File: src/rtl/serial_add_ctrl_pkg.sv
// Shared types and sizing helpers for the serial adder sequencer.
package serial_add_pkg;

  typedef enum logic [1:0] {
    IDLE,
    SHIFT,
    DONE
  } state_t;

  localparam int unsigned DEFAULT_N = 4;

  // Bit-counter width; never narrower than one bit.
  function automatic int unsigned cnt_width(input int unsigned n);
    return (n < 2) ? 1 : $clog2(n);
  endfunction

endpackage

File: src/rtl/serial_add_ctrl_if.sv
// Operand, serial and result signals between the sequencer and its neighbours.
interface serial_add_ctrl_if
  import serial_add_pkg::*;
#(
  parameter int unsigned N = DEFAULT_N
) ();

  logic         in_valid;
  logic         in_ready;
  logic [N-1:0] a;
  logic [N-1:0] b;
  logic         ser_en;
  logic         ser_first;
  logic         ser_a;
  logic         ser_b;
  logic         ser_sum;
  logic         ser_cout;
  logic         out_valid;
  logic         out_ready;
  logic [N-1:0] sum;
  logic         cout;

  // Environment side: producer of operands, serial adder, result consumer.
  modport master (
    output in_valid, a, b, ser_sum, ser_cout, out_ready,
    input  in_ready, ser_en, ser_first, ser_a, ser_b, out_valid, sum, cout
  );

  // Sequencer side.
  modport slave (
    input  in_valid, a, b, ser_sum, ser_cout, out_ready,
    output in_ready, ser_en, ser_first, ser_a, ser_b, out_valid, sum, cout
  );

endinterface

File: src/rtl/serial_add_ctrl_ser_shift_reg.sv
// N-bit right-shift register: sync load, shift enable, serial in at the MSB.
module ser_shift_reg
  import serial_add_pkg::*;
#(
  parameter int unsigned N = DEFAULT_N
) (
  input  logic         clk,
  input  logic         rst,
  input  logic         load,
  input  logic [N-1:0] load_val,
  input  logic         shift,
  input  logic         ser_in,
  output logic [N-1:0] q
);

  // Load has priority over shift; reset clears the register.
  always_ff @(posedge clk) begin
    if (rst)        q <= '0;
    else if (load)  q <= load_val;
    else if (shift) q <= {ser_in, q[N-1:1]};
  end

endmodule

File: src/rtl/serial_add_ctrl.sv
// Sequencer around an external bit-serial adder: parallel in, LSB-first serial
// out, serial sum back in, parallel registered result out.
module serial_add_ctrl
  import serial_add_pkg::*;
#(
  parameter int unsigned N  = DEFAULT_N,
  parameter int unsigned CW = cnt_width(N)
) (
  input logic              clk,
  input logic              rst,
  serial_add_ctrl_if.slave bus
);

  state_t        state;
  state_t        state_nxt;
  logic [CW-1:0] cnt;
  logic [N-1:0]  a_q;
  logic [N-1:0]  b_q;
  logic [N-1:0]  sum_q;
  logic          accept;
  logic          shifting;
  logic          last;
  logic          unused_bits;

  assign accept   = (state == IDLE) && bus.in_valid;
  assign shifting = (state == SHIFT);
  assign last     = shifting && (cnt == CW'(N - 1));

  // Only the operand LSBs and the upper sum bits feed logic.
  assign unused_bits = ^{a_q[N-1:1], b_q[N-1:1], sum_q[0]};

  ser_shift_reg #(.N(N)) u_a_sh (
    .clk(clk), .rst(rst), .load(accept), .load_val(bus.a),
    .shift(shifting), .ser_in(1'b0), .q(a_q)
  );

  ser_shift_reg #(.N(N)) u_b_sh (
    .clk(clk), .rst(rst), .load(accept), .load_val(bus.b),
    .shift(shifting), .ser_in(1'b0), .q(b_q)
  );

  ser_shift_reg #(.N(N)) u_sum_sh (
    .clk(clk), .rst(rst), .load(accept), .load_val('0),
    .shift(shifting), .ser_in(bus.ser_sum), .q(sum_q)
  );

  // State register.
  always_ff @(posedge clk) begin
    if (rst) state <= IDLE;
    else     state <= state_nxt;
  end

  // Next-state logic.
  always_comb begin
    state_nxt = state;
    unique case (state)
      IDLE:    if (bus.in_valid) state_nxt = SHIFT;
      SHIFT:   if (last)          state_nxt = DONE;
      DONE:    if (bus.out_ready) state_nxt = IDLE;
      default: state_nxt = IDLE;
    endcase
  end

  // Bit counter: cleared on accept, holds at N-1 after the last bit so it never wraps.
  always_ff @(posedge clk) begin
    if (rst)                   cnt <= '0;
    else if (accept)           cnt <= '0;
    else if (shifting && !last) cnt <= cnt + 1'b1;
  end

  // Capture the result, including the final sum bit still on the serial input.
  always_ff @(posedge clk) begin
    if (rst) begin
      bus.sum  <= '0;
      bus.cout <= 1'b0;
    end else if (last) begin
      bus.sum  <= {bus.ser_sum, sum_q[N-1:1]};
      bus.cout <= bus.ser_cout;
    end
  end

  // State-decoded handshake and serial outputs.
  always_comb begin
    bus.in_ready  = 1'b0;
    bus.out_valid = 1'b0;
    bus.ser_en    = 1'b0;
    bus.ser_first = 1'b0;
    bus.ser_a     = 1'b0;
    bus.ser_b     = 1'b0;
    unique case (state)
      IDLE:  bus.in_ready = 1'b1;
      SHIFT: begin
        bus.ser_en    = 1'b1;
        bus.ser_first = (cnt == '0);
        bus.ser_a     = a_q[0];
        bus.ser_b     = b_q[0];
      end
      DONE:  bus.out_valid = 1'b1;
      default: ;
    endcase
  end

endmodule

File: src/flat_wrapper.sv
// flat-port wrapper written by rule: the top's interface ports become plain ports
module serial_add_ctrl_flat import serial_add_pkg::*;
#(
  parameter int unsigned N  = DEFAULT_N,
  parameter int unsigned CW = cnt_width(N)
)
  (clk, rst, bus_in_valid, bus_a, bus_b, bus_ser_sum, bus_ser_cout, bus_out_ready, bus_in_ready, bus_ser_en, bus_ser_first, bus_ser_a, bus_ser_b, bus_out_valid, bus_sum, bus_cout);
  serial_add_ctrl_if #(.N(N)) bus_i ();
  input logic clk;
  input logic rst;
  input wire logic [$bits(bus_i.in_valid)-1:0] bus_in_valid;
  input wire logic [$bits(bus_i.a)-1:0] bus_a;
  input wire logic [$bits(bus_i.b)-1:0] bus_b;
  input wire logic [$bits(bus_i.ser_sum)-1:0] bus_ser_sum;
  input wire logic [$bits(bus_i.ser_cout)-1:0] bus_ser_cout;
  input wire logic [$bits(bus_i.out_ready)-1:0] bus_out_ready;
  output wire logic [$bits(bus_i.in_ready)-1:0] bus_in_ready;
  output wire logic [$bits(bus_i.ser_en)-1:0] bus_ser_en;
  output wire logic [$bits(bus_i.ser_first)-1:0] bus_ser_first;
  output wire logic [$bits(bus_i.ser_a)-1:0] bus_ser_a;
  output wire logic [$bits(bus_i.ser_b)-1:0] bus_ser_b;
  output wire logic [$bits(bus_i.out_valid)-1:0] bus_out_valid;
  output wire logic [$bits(bus_i.sum)-1:0] bus_sum;
  output wire logic [$bits(bus_i.cout)-1:0] bus_cout;
  assign bus_i.in_valid = bus_in_valid;
  assign bus_i.a = bus_a;
  assign bus_i.b = bus_b;
  assign bus_i.ser_sum = bus_ser_sum;
  assign bus_i.ser_cout = bus_ser_cout;
  assign bus_i.out_ready = bus_out_ready;
  assign bus_in_ready = bus_i.in_ready;
  assign bus_ser_en = bus_i.ser_en;
  assign bus_ser_first = bus_i.ser_first;
  assign bus_ser_a = bus_i.ser_a;
  assign bus_ser_b = bus_i.ser_b;
  assign bus_out_valid = bus_i.out_valid;
  assign bus_sum = bus_i.sum;
  assign bus_cout = bus_i.cout;
  serial_add_ctrl #(.N(N), .CW(CW)) u_core (.clk(clk), .rst(rst), .bus(bus_i));
endmodule
File: config.mk
export PLATFORM = asap7
export DESIGN_NAME = serial_add_ctrl_flat
export DESIGN_NICKNAME = d
export VERILOG_FILES = /design/src/rtl/serial_add_ctrl_pkg.sv /design/src/rtl/serial_add_ctrl_if.sv /design/src/rtl/serial_add_ctrl_ser_shift_reg.sv /design/src/rtl/serial_add_ctrl.sv /design/src/flat_wrapper.sv
export SDC_FILE = /design/constraint.sdc
export NUM_CORES = 1
export LEC_CHECK = 0
export BUFFER_PORTS_ARGS = -buffer_cell BUFx2_ASAP7_75t_R
export CORE_ASPECT_RATIO = 0.9
export CORE_UTILIZATION = 30
export CORNER = TC
export DETAILED_ROUTE_END_ITERATION = 16
export GPL_TIMING_DRIVEN = 1
export HOLD_SLACK_MARGIN = 12.0
export PLACE_DENSITY = 0.55
export REMOVE_ABC_BUFFERS = 1
export SYNTH_ARGS = -nofsm -noshare
export SYNTH_HDL_FRONTEND = slang
export SYNTH_SLANG_ARGS = --single-unit
File: constraint.sdc
# times in ps, capacitances in fF
create_clock -name clk -period 290 [get_ports clk]
set_clock_uncertainty 5 [all_clocks]
set_input_delay 72.5 -clock clk [delete_from_list [all_inputs] [get_ports clk]]
set_output_delay 72.5 -clock clk [all_outputs]
set_load 2 [all_outputs]
==> metrics.txt, run 1 <==
outcome finished, final reports clean; Core Box Area around 44 sq um; # placed instances 170; CP Data Required Time around 210 ps; Tot Pwr 163 uW; Worst slew margin about 74%; WL M2 ~110 microns; Worst setup SP type flop; DR WL M4 around 22 microns; Worst-Margin Slew roughly 84 ps; htree depth 1; Seq/Total Area, Yosys 42.0%; die height 8.45 microns; detailed router's first-iteration violation count 2; P&R area growth vs syn 23.7%; IO buf count 24; Post-Place Setup Slack between 40 and 50 ps; fmax 3530 MHz; Final Instance Count excl. Fillers 180; fin crit period 283 ps; final setup violation count 0; fin crit share 97.6%; design area around 17 sq um; setup TNS 0 ps; Routed WL 252 microns; share of layout cells above drive strength 1 48.5%; Max stage delay cell, worst path DFFHQNx1; post-synth top area share 42.0%; Max FO, Critical Path 5; Setup crit end kind output port; area of the die 77.5 sq um; final-stage net count approximately 150; Mapped Avg Cell Area ~0.13 sq um; pin count of the biggest net entering global routing 12; post-synthesis cell type count 21; M3 WL 103 microns; Post-Syn Area 13.9 sq um; number of detailed-route iterations in the first pass 2; Hold/Removal Path Class in -> reg; Inserted Diodes 0; P per Cell Area ~9500 nW/um^2; IO Count 25; via count 966; # rows 23; Starting Density 31.4%; Synth area leaders DFFHQNx1, NAND2x1, OA211x2; maximum vdd drop 2590 uV; vias in the first global route between 900 and 1,000; CTS tree built; global-route wire length before repair 417 microns; Crit Path Class reg -> out; detailed placer's ending HPWL 188 microns; Routed Antenna Nets 0; Final Wtd Congestion approximately 0.50; crit path DAT 205 ps; DR WL/cell 1.40 microns; Fin Hold WS 37.8 ps; CP Cell Sequence INVx4, NAND2x2, BUFx6f, NOR2x1, BUFx2; CP max stage delay 70 ps; Root Buffer BUFx2; Fin. Hold Viols 0; leading area contributor after synthesis DFFHQNx1; placed inst area 16.2 sq um; Final Util slightly below 40%; CTS buffer count 3; gr ovfl total 0; #FFs+latches synth 20; Post-CTS Hold Buffers 0; Post-Synthesis Cells roughly 100; warnings from Yosys 1; PnR worst setup slack approximately 7.0 ps; CTS Sinks 20; Skew-Pair Late Insertion Delay 47 ps; Die W slightly above 9 microns; DR vias/cell 5.37; Remaining DRCs 0; Leakage 15.2 nW; Clock transition at path regs 36 ps; Slew Viols, Final 0; Bufs on Longest Clock Path 2; Maximum Capacitance Violations 0; Global Route Usage Sum about 4.3%
metal layers:
layer	part of all wire, %	GRT usage, %	vias up
M7	0	0	-
M6	0	0	0
M5	5.2	1.56	0
M4	8.7	2.39	15
M3	41	7.65	41
M2	45	9.53	501
M1	-	-	409
what timing repair did:
| action | in CTS | in global routing |
|---|---|---|
| pin swaps | 1 | 1 |
| gates resized for setup | 0 | 2 |
| endpoints found under the hold margin | 0 | 0 |
| setup buffers | 3 | 3 |
| setup endpoints to repair | 2 | 4 |
path summary, 6_finish.rpt:
path / from / end / slack, ps / cells past startpoint
max: u_core.state[0]$_SDFFE_PP0P_ / bus_ser_a / 7 / 5
min: rst / u_core.u_a_sh.q[3]$_SDFFE_PP0P_ / 38 / 2
max reg2reg: u_core.state[0]$_SDFFE_PP0P_ / u_core.u_sum_sh.q[1]$_SDFFE_PP0P_ / 45 / 4
min reg2reg: u_core.u_b_sh.q[3]$_SDFFE_PP0P_ / u_core.u_b_sh.q[3]$_SDFFE_PP0P_ / 62 / 2
registers in the layout (all words and copies together) (netlist names):
signal             count
u_core.u_sum_sh.q      3
u_core.u_b_sh.q        4
u_core.state           2
u_core.u_a_sh.q        4
u_core.bus.sum         4
u_core.cnt             2
u_core.bus.cout        1
cells in the mapped netlist, drive strengths merged:
library cell / instances
NOR2: 5
INV: 15
BUF: 7
DFFHQN: 20
OA21: 5
OR3: 5
AO32: 4
AND2: 5
OA222: 2
AND4: 1
AND3: 4
AOI21: 2
OR4: 2
OA211: 9
NAND2: 18
cell usage in the layout (no fill, tap or decap):
master    Yosys  final
INVx4         2      2
NOR2x1        4      4
AND4x1        1      1
NAND2x2       1      1
AND3x1        4      4
BUFx2         1     26
NAND2x1      17     17
AO32x1        4      4
INVx1        13     12
OA211x2       9      9
BUFx4f        2      1
NOR2x2        1      1
BUFx3         0      9
OR4x2         2      2
DFFHQNx1     20     20
AOI21x1       2      2
OA222x2       2      2
OA21x2        5      5
AND2x2        5      5
BUFx6f        3      1
OR3x1         5      5
INVx2         0      1
critical path: cells and delay by family (launching register included):
| kind | cells | cell delay, ps |
|---|---|---|
| simple gates | 2 | 28 |
| buf+inv | 3 | 60 |
| flops | 1 | 70 |
logic make-up (layout without fill, tap and decap cells):
logic type | Yosys count | after routing | share of synthesized area (%)
AOI/OAI and AO/OA | 22 | 22 | 18.8
buffers and inverters | 22 | 52 | 12.6
DFF | 20 | 20 | 42.0
and+or+nand+nor | 40 | 40 | 26.6
cell type report:
type                            count  area [sq um]
Inverter                           15         0.758
Tap cell                           46          1.34
Sequential cell                    20          5.83
Fill cell                         239          27.1
Multi-Input combinational cell     62          6.30
Timing Repair Buffer               33          2.61
Clock buffer                        4         0.335
where the power goes:
group	leakage [nW]	switching, mW	internal, mW
Sequential	4.45	0.00336	0.0865
Clock	0.341	0.0255	0.0170
Combinational	10.4	0.0152	0.0155
No activity file was read; power rests on OpenSTA's default activity.
==> inputs of run 2 (changes only) <==
--- a/config.mk
+++ b/config.mk
@@ -7,4 +7,5 @@
 export LEC_CHECK = 0
 export BUFFER_PORTS_ARGS = -buffer_cell BUFx2_ASAP7_75t_R
+export CAP_MARGIN = 20
 export CORE_ASPECT_RATIO = 0.9
 export CORE_UTILIZATION = 30
==> constraint.sdc (replaced) <==
# times in ps, capacitances in fF
create_clock -name clk -period 290 [get_ports clk]
set_clock_uncertainty 5 [all_clocks]
set_input_delay 43.5 -clock clk [delete_from_list [all_inputs] [get_ports clk]]
set_output_delay 43.5 -clock clk [all_outputs]
set_load 2 [all_outputs]
==> run 2 against run 1 <==
Die area unchanged. Sequential share of layout area up 0.79 points. Design area down 1.8%. Clock power down 16%. Combinational power down 2%. First-iteration DRC count rose to 14 times the previous value. Critical path depth unchanged. Utilization down 0.69 points. Global-route usage up 0.17 points. Register-to-register slack better by 6 ps. Final cell count down 1.1%. Highest routed layer unchanged.
==> metrics.txt, run 2 (synthesized netlist as in run 1, its figures left out) <==
outcome finished, final reports clean (unchanged); Worst R2R Setup Slack 51 ps (was 45 ps); Global Route Usage Sum 4.48% (was 4.31%); Worst setup SP type flop (unchanged); Crit. Startpoint u_core.state[0]$_SDFFE_PP0P_ (unchanged); CTS Sinks 20 (unchanged); FF-to-FF path depth 6 (was 4); Setup crit end kind output port (unchanged); gr ovfl total 0 (unchanged); fin crit period 267 ps (was 283 ps); htree depth 1 (unchanged); fmax 3750 MHz (was 3530 MHz); Remaining DRCs 0 (unchanged); detailed placer's ending HPWL 195 microns (was 188 microns); Skew-Pair Late Insertion Delay 46 ps (was 47 ps); global-route wire length before repair 433 microns (was 417 microns); FF-to-FF Start u_core.state[0]$_SDFFE_PP0P_ (unchanged); Inserted Diodes 0 (unchanged); DR vias/cell 5.39 (was 5.37); Final Util 38.1% (was 38.8%); share of layout cells above drive strength 1 48.5% (about the same); CTS buffer count 3 (unchanged); maximum vdd drop 2080 uV (was 2590 uV); Clock transition at path regs 35 ps (was 36 ps); Reg area 5.86 sq um (was 5.83 sq um); Slew Viols, Final 0 (unchanged); Hold/Removal Path Class in -> reg (unchanged); Die W 9.17 microns (unchanged); IO buf count 24 (unchanged); Final Wtd Congestion 0.474 (was 0.499); crit path DAT 218 ps (was 205 ps); Leakage 14.5 nW (was 15.2 nW); Core Box Area 44.3 sq um (unchanged); final setup violation count 0 (unchanged); Worst slew margin 76.5% (was 73.9%); Setup crit end bus_ser_first (was bus_ser_a); # rows 23 (unchanged); M3 WL 120 microns (was 103 microns); P&R area growth vs syn 21.5% (was 23.7%); r2r endpoint u_core.bus.cout$_SDFFE_PP0P_ (was u_core.u_sum_sh.q[1]$_SDFFE_PP0P_); pin count of the biggest net entering global routing 13 (was 12); largest registers u_core.bus.sum (4), u_core.u_a_sh.q (4), u_core.u_b_sh.q (4) (unchanged); area of the die 77.5 sq um (unchanged); P per Cell Area 9250 nW/um^2 (was 9490 nW/um^2); Routed Antenna Nets 0 (unchanged); detailed router's first-iteration violation count 28 (was 2); final-stage net count 148 (was 149); Final Instance Count excl. Fillers 178 (was 180); Tot Pwr 156 uW (was 163 uW); die height 8.45 microns (unchanged); Maximum Capacitance Violations 0 (unchanged); IO Count 25 (unchanged); Routed WL 265 microns (was 252 microns); Fillers 242 (was 239); vias in the first global route 986 (was 935); DR WL/cell 1.49 microns (was 1.40 microns); RSZ-0062 raised after global routing no; via count 960 (was 966); # placed instances 169 (was 170); commonest non-fill, non-tap cell in the layout BUFx2 (unchanged); Worst-Margin Slew 75.2 ps (was 83.6 ps); setup TNS 0 ps (unchanged); area of the multi-input gates 6.30 sq um (unchanged); Crit Path Class reg -> out (unchanged); most frequent cells in the layout BUFx2, DFFHQNx1, NAND2x1, INVx1, OA211x2 (was BUFx2, DFFHQNx1, NAND2x1, INVx1); fin crit share 92.0% (was 97.6%); Starting Density 31.4% (unchanged); CTS tree built (unchanged); Bufs on Longest Clock Path 2 (unchanged); Root Buffer BUFx2 (unchanged); DR WL M4 20 microns (was 22 microns); CP Data Required Time 242 ps (was 213 ps); WL M2 111 microns (was 113 microns); Fin. Hold Viols 0 (unchanged); number of detailed-route iterations in the first pass 2 (unchanged); Max FO, Critical Path 12 (was 5)
==> run 2: layer usage <==
metal,vias to the layer above,share of wire (%),track usage [%]
M7,-,0,0
M6,0,0,0
M5,0,4.9,1.62
M4,13,7.5,2.39
M3,40,45,9.13
M2,501,42,8.71
M1,406,-,-
==> run 2: worst min-delay path by stage <==
stage / slack, ps / cells after the start / end / startpoint
floorplan: 33 / 1 / u_core.u_a_sh.q[3]$_SDFFE_PP0P_ / rst
global placement: 62 / 2 / u_core.u_b_sh.q[3]$_SDFFE_PP0P_ / u_core.u_b_sh.q[3]$_SDFFE_PP0P_
detailed placement: 63 / 2 / u_core.u_b_sh.q[3]$_SDFFE_PP0P_ / u_core.u_b_sh.q[3]$_SDFFE_PP0P_
CTS: 22 / 3 / u_core.u_b_sh.q[2]$_SDFFE_PP0P_ / bus_b[2]
global route: 20 / 3 / u_core.u_b_sh.q[2]$_SDFFE_PP0P_ / bus_b[2]
finish: 23 / 3 / u_core.u_b_sh.q[1]$_SDFFE_PP0P_ / bus_b[1]
==> run 2: repair_timing <==
item | 4_1_cts | 5_1_grt
setup endpoints to repair | 2 | 0
setup buffers | 3 | 0
endpoints found under the hold margin | 2 | 0
hold buffers | 3 | 0
gates resized for setup | 2 | 0
==> run 2: area by class of cell <==
cell class | count | area share, %
Sequential cell | 20 | 34.7
Inverter | 15 | 4.41
Multi-Input combinational cell | 62 | 37.3
Timing Repair Buffer | 32 | 14.3
Clock buffer | 3 | 1.30
Tap cell | 46 | 7.95
==> run 2: through the flow <==
step,instance area (sq um),hold slack (ps),worst slack (ps)
floorplan,12.9,33.2,60.7
global placement,16.1,62.5,44.6
detailed placement,16.1,62.9,38.7
CTS,16.9,22.3,23.1
global route,16.9,19.9,14.7
finish,16.9,22.6,23.2
==> run 2: worst max-delay path, stage by stage, from the launching register on <==
cell and delay, ps:
DFFHQNx2 73, INVx4 16, NAND2x2 13, INVx4 19, AND3x1 27, BUFx2 22
==> run 2: report_power, final <==
part / leakage [nW] / switching [mW] / internal (mW)
Combinational: 9.69 / 0.0151 / 0.0149
Clock: 0.205 / 0.0251 / 0.0109
Sequential: 4.55 / 0.00342 / 0.0866
